**src/rtl/pipe_stall_ctrl.sv**
```systemverilog
// Stall/flush controller for a 5-stage pipeline: sequences multi-cycle data-memory
// accesses, resolves load-use hazards and squashes wrong-path work on taken branches.
module pipe_stall_ctrl #(
  parameter int LEN_INST_REG = 5,
  parameter int MEM_TIMEOUT  = 64,
  parameter int CNT_W        = 16
) (
  input  logic                    clk,
  input  logic                    rst,
  input  logic [LEN_INST_REG-1:0] id_rs,
  input  logic [LEN_INST_REG-1:0] id_rt,
  input  logic                    id_uses_rt,
  input  logic                    idex_MemRead,
  input  logic [LEN_INST_REG-1:0] idex_rt,
  input  logic                    exmem_MemRead,
  input  logic                    exmem_MemWrite,
  input  logic                    exmem_PCSrc,
  input  logic                    mem_ack,
  output logic                    mem_req,
  output logic                    pc_we,
  output logic                    ifid_we,
  output logic                    idex_we,
  output logic                    exmem_we,
  output logic                    memwb_we,
  output logic                    flush_ifid,
  output logic                    flush_idex,
  output logic                    flush_exmem,
  output logic                    mem_err,
  output logic [CNT_W-1:0]        stall_cnt
);

  localparam int TMO_W = (MEM_TIMEOUT > 2) ? $clog2(MEM_TIMEOUT) : 1;
  localparam logic [TMO_W-1:0] TMO_LAST = TMO_W'(MEM_TIMEOUT - 1);

  typedef enum logic {RUN, MEM_WAIT} state_t;

  state_t             state_q, state_d;
  logic               req_q, req_d;
  logic               err_q, err_d;
  logic [TMO_W-1:0]   tmo_q, tmo_d;
  logic [CNT_W-1:0]   cnt_q, cnt_d;
  logic               mem_acc;
  logic               load_use;
  logic               advance;

  assign mem_acc  = exmem_MemRead | exmem_MemWrite;
  assign load_use = idex_MemRead && (idex_rt != '0) &&
                    ((idex_rt == id_rs) || (id_uses_rt && (idex_rt == id_rt)));

  always_comb begin
    state_d     = state_q;
    tmo_d       = tmo_q;
    err_d       = err_q;
    advance     = 1'b0;
    pc_we       = 1'b0;
    ifid_we     = 1'b0;
    idex_we     = 1'b0;
    exmem_we    = 1'b0;
    memwb_we    = 1'b0;
    flush_ifid  = 1'b0;
    flush_idex  = 1'b0;
    flush_exmem = 1'b0;

    case (state_q)
      RUN: begin
        if (mem_acc) begin
          state_d = MEM_WAIT;
          tmo_d   = '0;
        end else begin
          advance = 1'b1;
        end
      end
      MEM_WAIT: begin
        if (mem_ack) begin
          advance = 1'b1;
          state_d = RUN;
          tmo_d   = '0;
        end else if (tmo_q == TMO_LAST) begin
          // Abort a stuck access as if it completed, and remember that it happened.
          advance = 1'b1;
          state_d = RUN;
          tmo_d   = '0;
          err_d   = 1'b1;
        end else begin
          tmo_d = tmo_q + 1'b1;
        end
      end
    endcase

    if (advance) begin
      idex_we  = 1'b1;
      exmem_we = 1'b1;
      memwb_we = 1'b1;
      if (exmem_PCSrc) begin
        pc_we       = 1'b1;
        ifid_we     = 1'b1;
        flush_ifid  = 1'b1;
        flush_idex  = 1'b1;
        flush_exmem = 1'b1;
      end else if (load_use) begin
        flush_idex = 1'b1;
      end else begin
        pc_we   = 1'b1;
        ifid_we = 1'b1;
      end
    end

    if (!rst) begin
      pc_we       = 1'b0;
      ifid_we     = 1'b0;
      idex_we     = 1'b0;
      exmem_we    = 1'b0;
      memwb_we    = 1'b0;
      flush_ifid  = 1'b0;
      flush_idex  = 1'b0;
      flush_exmem = 1'b0;
    end

    req_d = (state_d == MEM_WAIT);
    cnt_d = cnt_q;
    if (!pc_we && (cnt_q != '1)) cnt_d = cnt_q + CNT_W'(1);
  end

  always_ff @(posedge clk) begin
    if (!rst) begin
      state_q <= RUN;
      req_q   <= 1'b0;
      err_q   <= 1'b0;
      tmo_q   <= '0;
      cnt_q   <= '0;
    end else begin
      state_q <= state_d;
      req_q   <= req_d;
      err_q   <= err_d;
      tmo_q   <= tmo_d;
      cnt_q   <= cnt_d;
    end
  end

  assign mem_req   = req_q;
  assign mem_err   = err_q;
  assign stall_cnt = cnt_q;

endmodule

```
**config.mk**
```make
export PLATFORM = ihp-sg13g2
export DESIGN_NAME = pipe_stall_ctrl
export DESIGN_NICKNAME = d
export VERILOG_FILES = /design/src/rtl/pipe_stall_ctrl.sv
export SDC_FILE = /design/constraint.sdc
export NUM_CORES = 1
export LEC_CHECK = 0
export ABC_AREA = 1
export BUFFER_PORTS_ARGS = -buffer_cell sg13g2_buf_2
export CAP_MARGIN = 30
export CELL_PAD_IN_SITES_DETAIL_PLACEMENT = 1
export CELL_PAD_IN_SITES_GLOBAL_PLACEMENT = 2
export CORE_ASPECT_RATIO = 0.8
export CORE_MARGIN = 24
export CORE_UTILIZATION = 34
export DETAILED_ROUTE_END_ITERATION = 8
export PLACE_DENSITY_LB_ADDON = 0.1
export RECOVER_POWER = 100
export SLEW_MARGIN = 25
export SYNTH_ARGS = -nofsm -noshare
export SYNTH_HDL_FRONTEND = slang
export SYNTH_SLANG_ARGS = --single-unit
```
**constraint.sdc**
```tcl
create_clock -name clk -period 2.7 [get_ports clk]
set_clock_uncertainty 0.2 [all_clocks]
set_input_delay 0.405 -clock clk [delete_from_list [all_inputs] [get_ports clk]]
set_output_delay 0.405 -clock clk [all_outputs]
set_load 0.02 [all_outputs]
```
# Word level (Yosys, flattened, before mapping)
# Cells that the tools add are included.
dict set report op_classes {
  addsub 2
  multipliers 0
  div 0
  n_lt_le_gt_ge 0
  eq_ne 5
  shifts 0
  n_mux 25
  n_bitwise 3
  n_reduce_logical 8
}
# operator n
set ops {}
lappend ops {{$mux W1} 19}
lappend ops {{$mux W6} 3}
lappend ops {{$add A16 B1 Y16 const B} 1}
lappend ops {{$ne A16 B16 Y1 const B} 1}
lappend ops {{$pmux W6 S2} 1}
lappend ops {{$eq A5 B5 Y1} 2}
lappend ops {{$add A6 B1 Y6 const B} 1}
lappend ops {{$eq A6 B6 Y1 const B} 1}
lappend ops {{$reduce_bool A5 Y1} 1}
lappend ops {{$logic_and A1 B1 Y1} 4}
lappend ops {{$pmux W1 S2} 2}
lappend ops {{$reduce_and A3 Y1} 1}
lappend ops {{$ne A2 B2 Y1 const B} 1}
lappend ops {{$not A1 Y1} 2}
lappend ops {{$logic_not A1 Y1} 1}
lappend ops {{$logic_or A1 B1 Y1} 1}
lappend ops {{$or A1 B1 Y1} 1}
dict set report word_totals {
  reg_bits 24
  latchBits 0
  mem_bits_rw 0
  mem_bits_ro 0
  input_bits 23
  out_inout_bits 26
  word_cells 47
  n_memories 0
}

# Logic depth before layout (Yosys ltp)
# Gate-level depths: netlist of the first run.
dict set report logic_depth {
  word_depth 10
  ltp_mapped 12
}

# Least setup slack after synthesis of the first run
# No wires, ideal clock.
dict set report synth_timing {
  path_kind {in2out}
  from {in exmem_MemRead}
  to {out flush_ifid}
  arrival_ps 1523
  setup_slack_ps 572
  stages 6
  path_buffers 1
  cell_sequence {nor3_1 -> inv_1 -> a21oi_1 -> inv_1 -> nor2_1 -> buf_1}
}
dict set report synth_between {
  elab_chain_len 5
}
# element line_no
set synth_lines {}
lappend synth_lines {{start, declared} 15} ;# input logic exmem_MemRead,
lappend synth_lines {{$or A1 B1 Y1} 46} ;# assign mem_acc = exmem_MemRead | exmem_MemWrite;
lappend synth_lines {{$mux W1} 66} ;# if (mem_acc) begin
lappend synth_lines {{$pmux W1 S2} 64} ;# case (state_q)
lappend synth_lines {{$mux W1 (2 in series)} --}
lappend synth_lines {{end, declared} 25} ;# output logic flush_ifid,
# No other way between the ends.

# Worst setup path after layout of the first run
dict set report layout_timing {
  from {reg tmo_q[0]}
  to {out ifid_we}
}
dict set report layout_between {
  elab_chain_len 6
}
# element line_no
set layout_lines {}
lappend layout_lines {{start, declared} 40} ;# logic [TMO_W-1:0] tmo_q, tmo_d;
lappend layout_lines {{start signal, assigned} 135} ;# tmo_q <= tmo_d;
lappend layout_lines {{$eq A6 B6 Y1} 78} ;# end else if (tmo_q == TMO_LAST) begin
lappend layout_lines {{$mux W1} 78}
lappend layout_lines {{$mux W1} 74} ;# if (mem_ack) begin
lappend layout_lines {{$pmux W1 S2} 64}
lappend layout_lines {{$mux W1} 90} ;# if (advance) begin
lappend layout_lines {{$mux W1} 108} ;# if (!rst) begin
lappend layout_lines {{end, declared} 21} ;# output logic ifid_we,
# No other way between the ends.

==> impl_metrics.toml, run 1 <==
[timing]
fin_crit_sh = 0.861
setup_viol = 0
rsz0062_at_grt = "false"
maxSlewViolCount = 0
fmax_mhz = 430
post-route-min-period_ns = 2.33
finalWorstSetupSlack_ns = 0.374
finalSetupTns_ns = 0
worstMarginPinSlew_ns = 0.318
max_slew_margin = 0.873
finalHoldViolCount = 0
drv_fanout = 0

[clocking]
cts.sinks = 24
htreeDepth = 2
cts_resized = 0
postCtsHoldBufs = 0
insertion_delay_ns = 0.19
cts_tree = "done"
root_buffer = "buf_4"
path_clk_slew_ns = 0.05
cts_made_buffers = 5
clock_path_buffers = 2
cts_setup_buffers = 0

[power]
pwr-share-seq = 0.690
p_sw_uw = 131
p_clk_frac = 0.204
powerDensity_nw_per_um2 = 222
combinationalPowerShare = 0.106
ir_worst_vdd_mv = 2.60
power.leakage_uw = 0.248
switching_share = 0.182
p_int_uw = 588

[critical_path]
crit_family = "simple AND/OR/NAND/NOR gates"
cp.required_ns = 2.10
critPathKind = "register to primary output"
crit_path_end_kind = "primary output"
crit_chain = "nand3_1, nor2b_1, nand2_1, nor2b_1, o21ai_1, a21oi_1, nand2_2, inv_1, buf_1"
startpoint_type = "register"
cp_slowest_stage_delay_ns = 0.23
arrival_ns = 1.72
cp_max_fo = 8
cp_num_buf_inv = 2
crit_slowest_cell = "dfrbpq_1"
cpMostUsedCell = "nor2b_1"

[die]
dieArea_um2 = 18700
core_um2 = 7480
taps = 0
io_pins = 49
die_y_um = 127
start_util = 0.357
die-width_um = 147
rows = 20

[synth]
syn_area_per_cell_um2 = 14.0
syn_inst = 191
yosys.cell_types.count = 26
yosys_warnings = 1
ys_ff_latch = 24
syn_area_um2 = 2670
ys_seq_area_frac = 0.441

[detailed_routing]
vias_per_cell = 4.99
ant_nets = 0
post_drt_wl_per_cell_um = 22.2
routed_wl_um = 5870
drcViolationCount = 0
drt_iter0_drc = 57
vias = 1317
first_pass_iters = 4

[finish]
syn_to_final_growth_pct = 21.3
diodes = 0
final_cells = 264
nNetsFinal = 289
drive_above_1_share = 0.140
final_cell_mix = "31 x buf_1, 27 x a21oi_1, 24 x dfrbpq_1, 24 x tiehi"
mostFrequentLayoutCell = "buf_1"

[placement]
pre_cts_ws_ns = 0.466
numPortBuffers = 48
dp_cells = 259
gp_congestion = 0.502
hpwl_um = 4870

[run_status]
status = "completed"

[grt]
grt_use_total = 0.0444
grt-ovfl-total = 0
grt_start_max_net_pins = 9
grt_pass1_wl_um = 9420
grt_pass1_vias = 1511
antenna_found_initial = 0

[worst_hold_path]
hold_class = "register to register"

[run]
drv_cap = 0
[path summary, 6_finish.rpt]
check	slack, ns	endpoint	start	cells after the start
max	0.37	ifid_we	tmo_q[0]	9
min	0.08	mem_err	mem_err	2
max reg2reg	0.44	stall_cnt[3]	stall_cnt[0]	11
min reg2reg	0.08	mem_err	mem_err	2
[flip-flops by register name, summed over array words and instances (netlist names)]
register and cells:
mem_err 1, stall_cnt 16, tmo_q 6, mem_req 1
[layer usage]
metal / track usage / vias up / wire [um]
Metal2: 0.119 / 554 / 3500
Metal4: 0 / 0 / 28
Metal3: 0.0656 / 4 / 2350
Metal1: - / 759 / -
Metal5: 0 / - / 0
[through the flow]
stage	total power, uW	utilization	instance area [um^2]	hold slack [ns]
after detailed placement	582	0.431	3220	0.0773
final	719	0.433	3240	0.0846
after global placement	582	0.431	3220	0.0806
after floorplan	550	-	2840	0.0645
after CTS	729	0.441	3290	0.0916
after global routing	748	0.433	3240	0.0983
[cell type report]
class                      instances  area [um^2]
fill                             574         4240
sequential                        24         1180
multi-input combinational        134         1250
clock buffer                       5         72.6
tie                               24          174
inverter                          23          127
timing repair buffer              54          434
[cell usage after synthesis, drive strengths merged]
cell    instances  area [um^2]
nor4            1         10.9
nor2b          10         90.7
nand2          26          203
buf             9         92.5
nand3          16          145
xnor2           8          116
dfrbpq         24         1180
nor3           14          149
and3            1         12.7
nand4           2         21.8
inv            23          129
a21oi          29          274
nand2b          3         27.2
nor2           16          120
and2            1         9.07
o21ai           3         27.2
xor2            4         58.1
tiehi           1         7.26
[tightest hold or removal path, stage by stage, from the launching register on]
cell	delay [ns]
dfrbpq_1	0.18
a21oi_1	0.04
nor2_1	0.03
[power by group through the flow]
stage	clock [uW]	combinational (uW)	sequential, uW
final	147	75.9	496
after floorplan	0	44.8	505
after global placement	0	79.3	503
after detailed placement	0	79.4	503
after global routing	165	86.0	497
after CTS	153	79.9	496
[logic make-up (layout without fill, tap and decap cells)]
kind of cell,after synthesis,count (layout),share of synthesized area
buf+inv,32,82,0.0829
flops,24,24,0.441
simple gates,90,90,0.296
other cells,1,24,0.00272
compound gates,32,32,0.113
xor+xnor,12,12,0.0653
(Power assumes the default switching activity.)
==> run 2, diff against run 1 <==
--- a/config.mk
+++ b/config.mk
@@ -13,6 +13,7 @@
 export CORE_ASPECT_RATIO = 0.8
 export CORE_MARGIN = 24
 export CORE_UTILIZATION = 34
+export CTS_BUF_LIST = sg13g2_buf_8 sg13g2_buf_16
 export DETAILED_ROUTE_END_ITERATION = 8
 export PLACE_DENSITY_LB_ADDON = 0.1
 export RECOVER_POWER = 100
==> impl_metrics.toml, run 2 (synthesis results as in run 1) <==
[finish]
mostFrequentLayoutCell = "buf_1"
nNetsFinal = 289
drive_above_1_share = 0.140
diodes = 0
final_cell_mix = "31 x buf_1, 27 x a21oi_1, 24 x nand2_1, 24 x dfrbpq_1, 24 x tiehi"
largest_register_ffs = 16
post-route-util = 0.439
nFillCells = 572
syn_to_final_growth_pct = 22.9

[clocking]
cts_made_buffers = 5
insertion_delay_ns = 0.14
htreeDepth = 2
cts.sinks = 24
clock_path_buffers = 2
cts_setup_buffers = 0
root_buffer = "buf_8"
postCtsHoldBufs = 0
cts_tree = "done"
cts_resized = 0
path_clk_slew_ns = 0.03

[critical_path]
critPathKind = "input port to primary output"
rrSetupSlack_ns = 0.47
timing.rr.start = "stall_cnt[1]"
startpoint_type = "input port"
crit_path_end_kind = "primary output"
crit_start = "exmem_MemRead"
cp_max_fo = 8
arrival_ns = 1.70
cp.required_ns = 2.10

[timing]
finalSetupTns_ns = 0
max_slew_margin = 0.873
rsz0062_at_grt = "false"
worstMarginPinSlew_ns = 0.318
holdWs_ns = 0.0794
finalHoldViolCount = 0
fmax_mhz = 434
setup_viol = 0
post-route-min-period_ns = 2.30
fin_crit_sh = 0.853
maxSlewViolCount = 0
drv_fanout = 0

[grt]
grt_pass1_vias = 1493
grt_start_max_net_pins = 9
grt-ovfl-total = 0
antenna_found_initial = 0
grt_pass1_wl_um = 9300
grt_use_total = 0.0435

[run_status]
status = "completed"

[die]
rows = 20
die-width_um = 147
io_pins = 49
dieArea_um2 = 18700
core_um2 = 7480
die_y_um = 127
start_util = 0.357
taps = 0

[detailed_routing]
vias_per_cell = 4.97
drcViolationCount = 0
post_drt_wl_per_cell_um = 21.8
ant_nets = 0
first_pass_iters = 4
vias = 1313
drt_iter0_drc = 53
routed_wl_um = 5750

[power]
powerDensity_nw_per_um2 = 243
power_uw = 796
power.leakage_uw = 0.247
ir_worst_vdd_mv = 2.57

[worst_hold_path]
min-delay-start = "mem_err"
hold_class = "register to register"

[placement]
numPortBuffers = 48
hpwl_um = 4870
gp_congestion = 0.502

[run]
drv_cap = 0
run 2: cell count changes in the layout (fill, tap and decap cells not counted):
| cell | delta |
|---|---|
| buf_4 | -5 |
| buf_8 | +5 |
| inv_1 | -1 |
| inv_2 | +1 |
| nand2_1 | +1 |
| nand2_2 | -1 |
run 2: worst paths after layout:
kind / endpoint / cells after the start
hold reg to reg: mem_err / 2
setup / recovery: ifid_we / 7
setup reg to reg: stall_cnt[3] / 11
hold / removal: mem_err / 2
run 2: power by group:
group,switching [uW],internal [uW],total (uW)
combinational,45.4,30.1,75.5
clock,85.6,137,222
sequential,6.29,492,498
total,137,658,796
run 2: worst max-delay path, stage by stage:
cell,delay (ns)
buf_2,0.06
nor3_1,0.27
inv_1,0.24
a21oi_1,0.21
nand2_1,0.25
inv_2,0.12
buf_1,0.15
run 2: cell type report:
cell class | instances | area [um^2] | area share
flip-flops and latches | 24 | 1180 | 0.358
clock buffers | 5 | 118 | 0.0360
inverters | 23 | 129 | 0.0393
tie cells | 24 | 174 | 0.0531
repair buffers | 54 | 434 | 0.132
multi-input cells | 134 | 1250 | 0.381
run 2: per-layer routing:
metal	part of all wire	routed length, um	vias up	GRT usage
Metal1	-	-	762	-
Metal4	0.0045	26	0	0
Metal3	0.41	2360	2	0.0673
Metal2	0.59	3370	549	0.112
Metal5	0	0	-	0
run 2: per-stage QoR:
stage               instance area (um^2)  setup slack [ns]  instances
floorplan                           2840             0.572        214
global placement                    3220             0.519        259
detailed placement                  3220             0.466        259
CTS                                 3340             0.458        264
global route                        3280             0.145        264
finish                              3280             0.397        264
==> run 3, diff against run 2 <==
--- a/config.mk
+++ b/config.mk
@@ -11,9 +11,9 @@
 export CELL_PAD_IN_SITES_DETAIL_PLACEMENT = 1
 export CELL_PAD_IN_SITES_GLOBAL_PLACEMENT = 2
 export CORE_ASPECT_RATIO = 0.8
-export CORE_MARGIN = 24
-export CORE_UTILIZATION = 34
-export CTS_BUF_LIST = sg13g2_buf_8 sg13g2_buf_16
+export CORE_MARGIN = 20
+export CORE_UTILIZATION = 35
+export CTS_BUF_LIST = sg13g2_buf_2
 export DETAILED_ROUTE_END_ITERATION = 8
 export PLACE_DENSITY_LB_ADDON = 0.1
 export RECOVER_POWER = 100
==> impl_metrics.toml, run 3 (synthesis results as in run 1) <==
[critical_path]
timing.rr.start = "stall_cnt[1]"
crit_family = "simple AND/OR/NAND/NOR gates"
crit_start = "tmo_q[0]"
cp_slowest_stage_delay_ns = 0.24
cp_num_buf_inv = 2
rrSetupSlack_ns = 0.49
critPathKind = "register to primary output"
r2r_end = "stall_cnt[10]"
cp.required_ns = 2.10
arrival_ns = 1.73
reg2reg_depth = 10
crit_slowest_cell = "dfrbpq_1"
crit_path_end_kind = "primary output"
crit_end = "pc_we"
cp.depth = 9
cpMostUsedCell = "nor2b_1"
crit_chain = "nand3_1, nor2b_1, nand2_1, nor2b_1, o21ai_1, a21oi_1, nand2_2, inv_1, buf_1"
startpoint_type = "register"
cp_max_fo = 7

[finish]
drive_above_1_share = 0.136
final_cell_mix = "31 x buf_1, 28 x buf_2, 27 x a21oi_1"
diodes = 0
largest_register_ffs = 16
syn_to_final_growth_pct = 20.1
nNetsFinal = 289
nFillCells = 534
post-route-util = 0.458
mostFrequentLayoutCell = "buf_1"

[timing]
maxSlewViolCount = 0
finalWorstSetupSlack_ns = 0.362
finalHoldViolCount = 0
fin_crit_sh = 0.866
worstMarginPinSlew_ns = 0.352
finalSetupTns_ns = 0
max_slew_margin = 0.860
fmax_mhz = 428
setup_viol = 0
post-route-min-period_ns = 2.34
rsz0062_at_grt = "false"
drv_fanout = 0

[clocking]
path_clk_slew_ns = 0.07
cts_setup_buffers = 0
root_buffer = "buf_2"
cts_resized = 0
cts.sinks = 24
cts_made_buffers = 5
htreeDepth = 2
clock_path_buffers = 2
insertion_delay_ns = 0.20
cts_tree = "done"
postCtsHoldBufs = 0

[grt]
grt_pass1_vias = 1492
antenna_found_initial = 0
grt_pass1_wl_um = 9150
grt-ovfl-total = 0
grt_use_total = 0.0498
grt_start_max_net_pins = 9

[die]
rows = 19
start_util = 0.381
core_um2 = 7000
io_pins = 49
dieArea_um2 = 16300
taps = 0
die-width_um = 138
die_y_um = 118

[detailed_routing]
drt_iter0_drc = 54
ant_nets = 0
metal4_wirelength_um = 13
vias = 1345
post_drt_wl_per_cell_um = 21.2
routed_wl_um = 5610
routed-wl-metal3_um = 2430
drcViolationCount = 0
first_pass_iters = 4
wl_metal2_um = 3170
vias_per_cell = 5.09

[worst_hold_path]
hold_class = "register to register"

[placement]
pre_cts_ws_ns = 0.387
hpwl_um = 4740
gp_congestion = 0.525
numPortBuffers = 48

[run]
drv_cap = 0

[power]
powerDensity_nw_per_um2 = 211
power.leakage_uw = 0.219
ir_worst_vdd_mv = 1.15

[run_status]
status = "completed"
## run 3: cell count changes in the layout (fill, tap and decap cells not counted)
cell,previous run,this run
buf_2,23,28
buf_8,5,0
inv_1,21,22
inv_2,2,1
nand2_1,24,23
nand2_2,2,3
nor2_1,15,16
nor2_2,1,0
## run 3: per-layer routing
metal,vias up,GRT usage,part of all wire
Metal1,759,-,-
Metal5,-,0,0
Metal2,580,0.127,0.56
Metal3,6,0.0789,0.43
Metal4,0,0,0.0023
## run 3: worst min-delay path by stage
stage / startpoint / cells after the start / end
after detailed placement: mem_err / 2 / mem_err
after global routing: tmo_q[2] / 2 / tmo_q[2]
after CTS: mem_err / 2 / mem_err
after global placement: mem_err / 2 / mem_err
after floorplan: tmo_q[2] / 2 / tmo_q[2]
final: mem_err / 2 / mem_err
## run 3: worst register-to-register path, stage by stage (launching register included)
cell and delay (ns):
dfrbpq_1 0.24, nand2_2 0.09, nor3_2 0.14, nand4_1 0.15, nor3_1 0.25, nand3_1 0.23, nor3_2 0.14, nand3_1 0.26
nand2_1 0.21, nand2_1 0.08, a21oi_1 0.08
## run 3: power breakdown
group          internal [uW]  total, uW  switching (uW)
clock                   37.2        108            70.8
combinational           30.2       74.8            44.7
sequential               487        493            5.97
## run 3: metrics by stage
stage,hold WS [ns],instances,power (uW),cell area (um^2)
after global placement,0.0773,259,582,3220
final,0.0975,264,676,3210
after detailed placement,0.0790,259,582,3220
after global routing,0.117,264,704,3210
after floorplan,0.0645,214,550,2840
after CTS,0.101,264,686,3270
## run 3: final cells by class
type	instances	area (um^2)	share of cell area
inverters	23	127	0.0396
flip-flops and latches	24	1180	0.367
clock buffers	5	45.4	0.0141
tie cells	24	174	0.0543
repair buffers	54	434	0.135
multi-input cells	134	1250	0.390
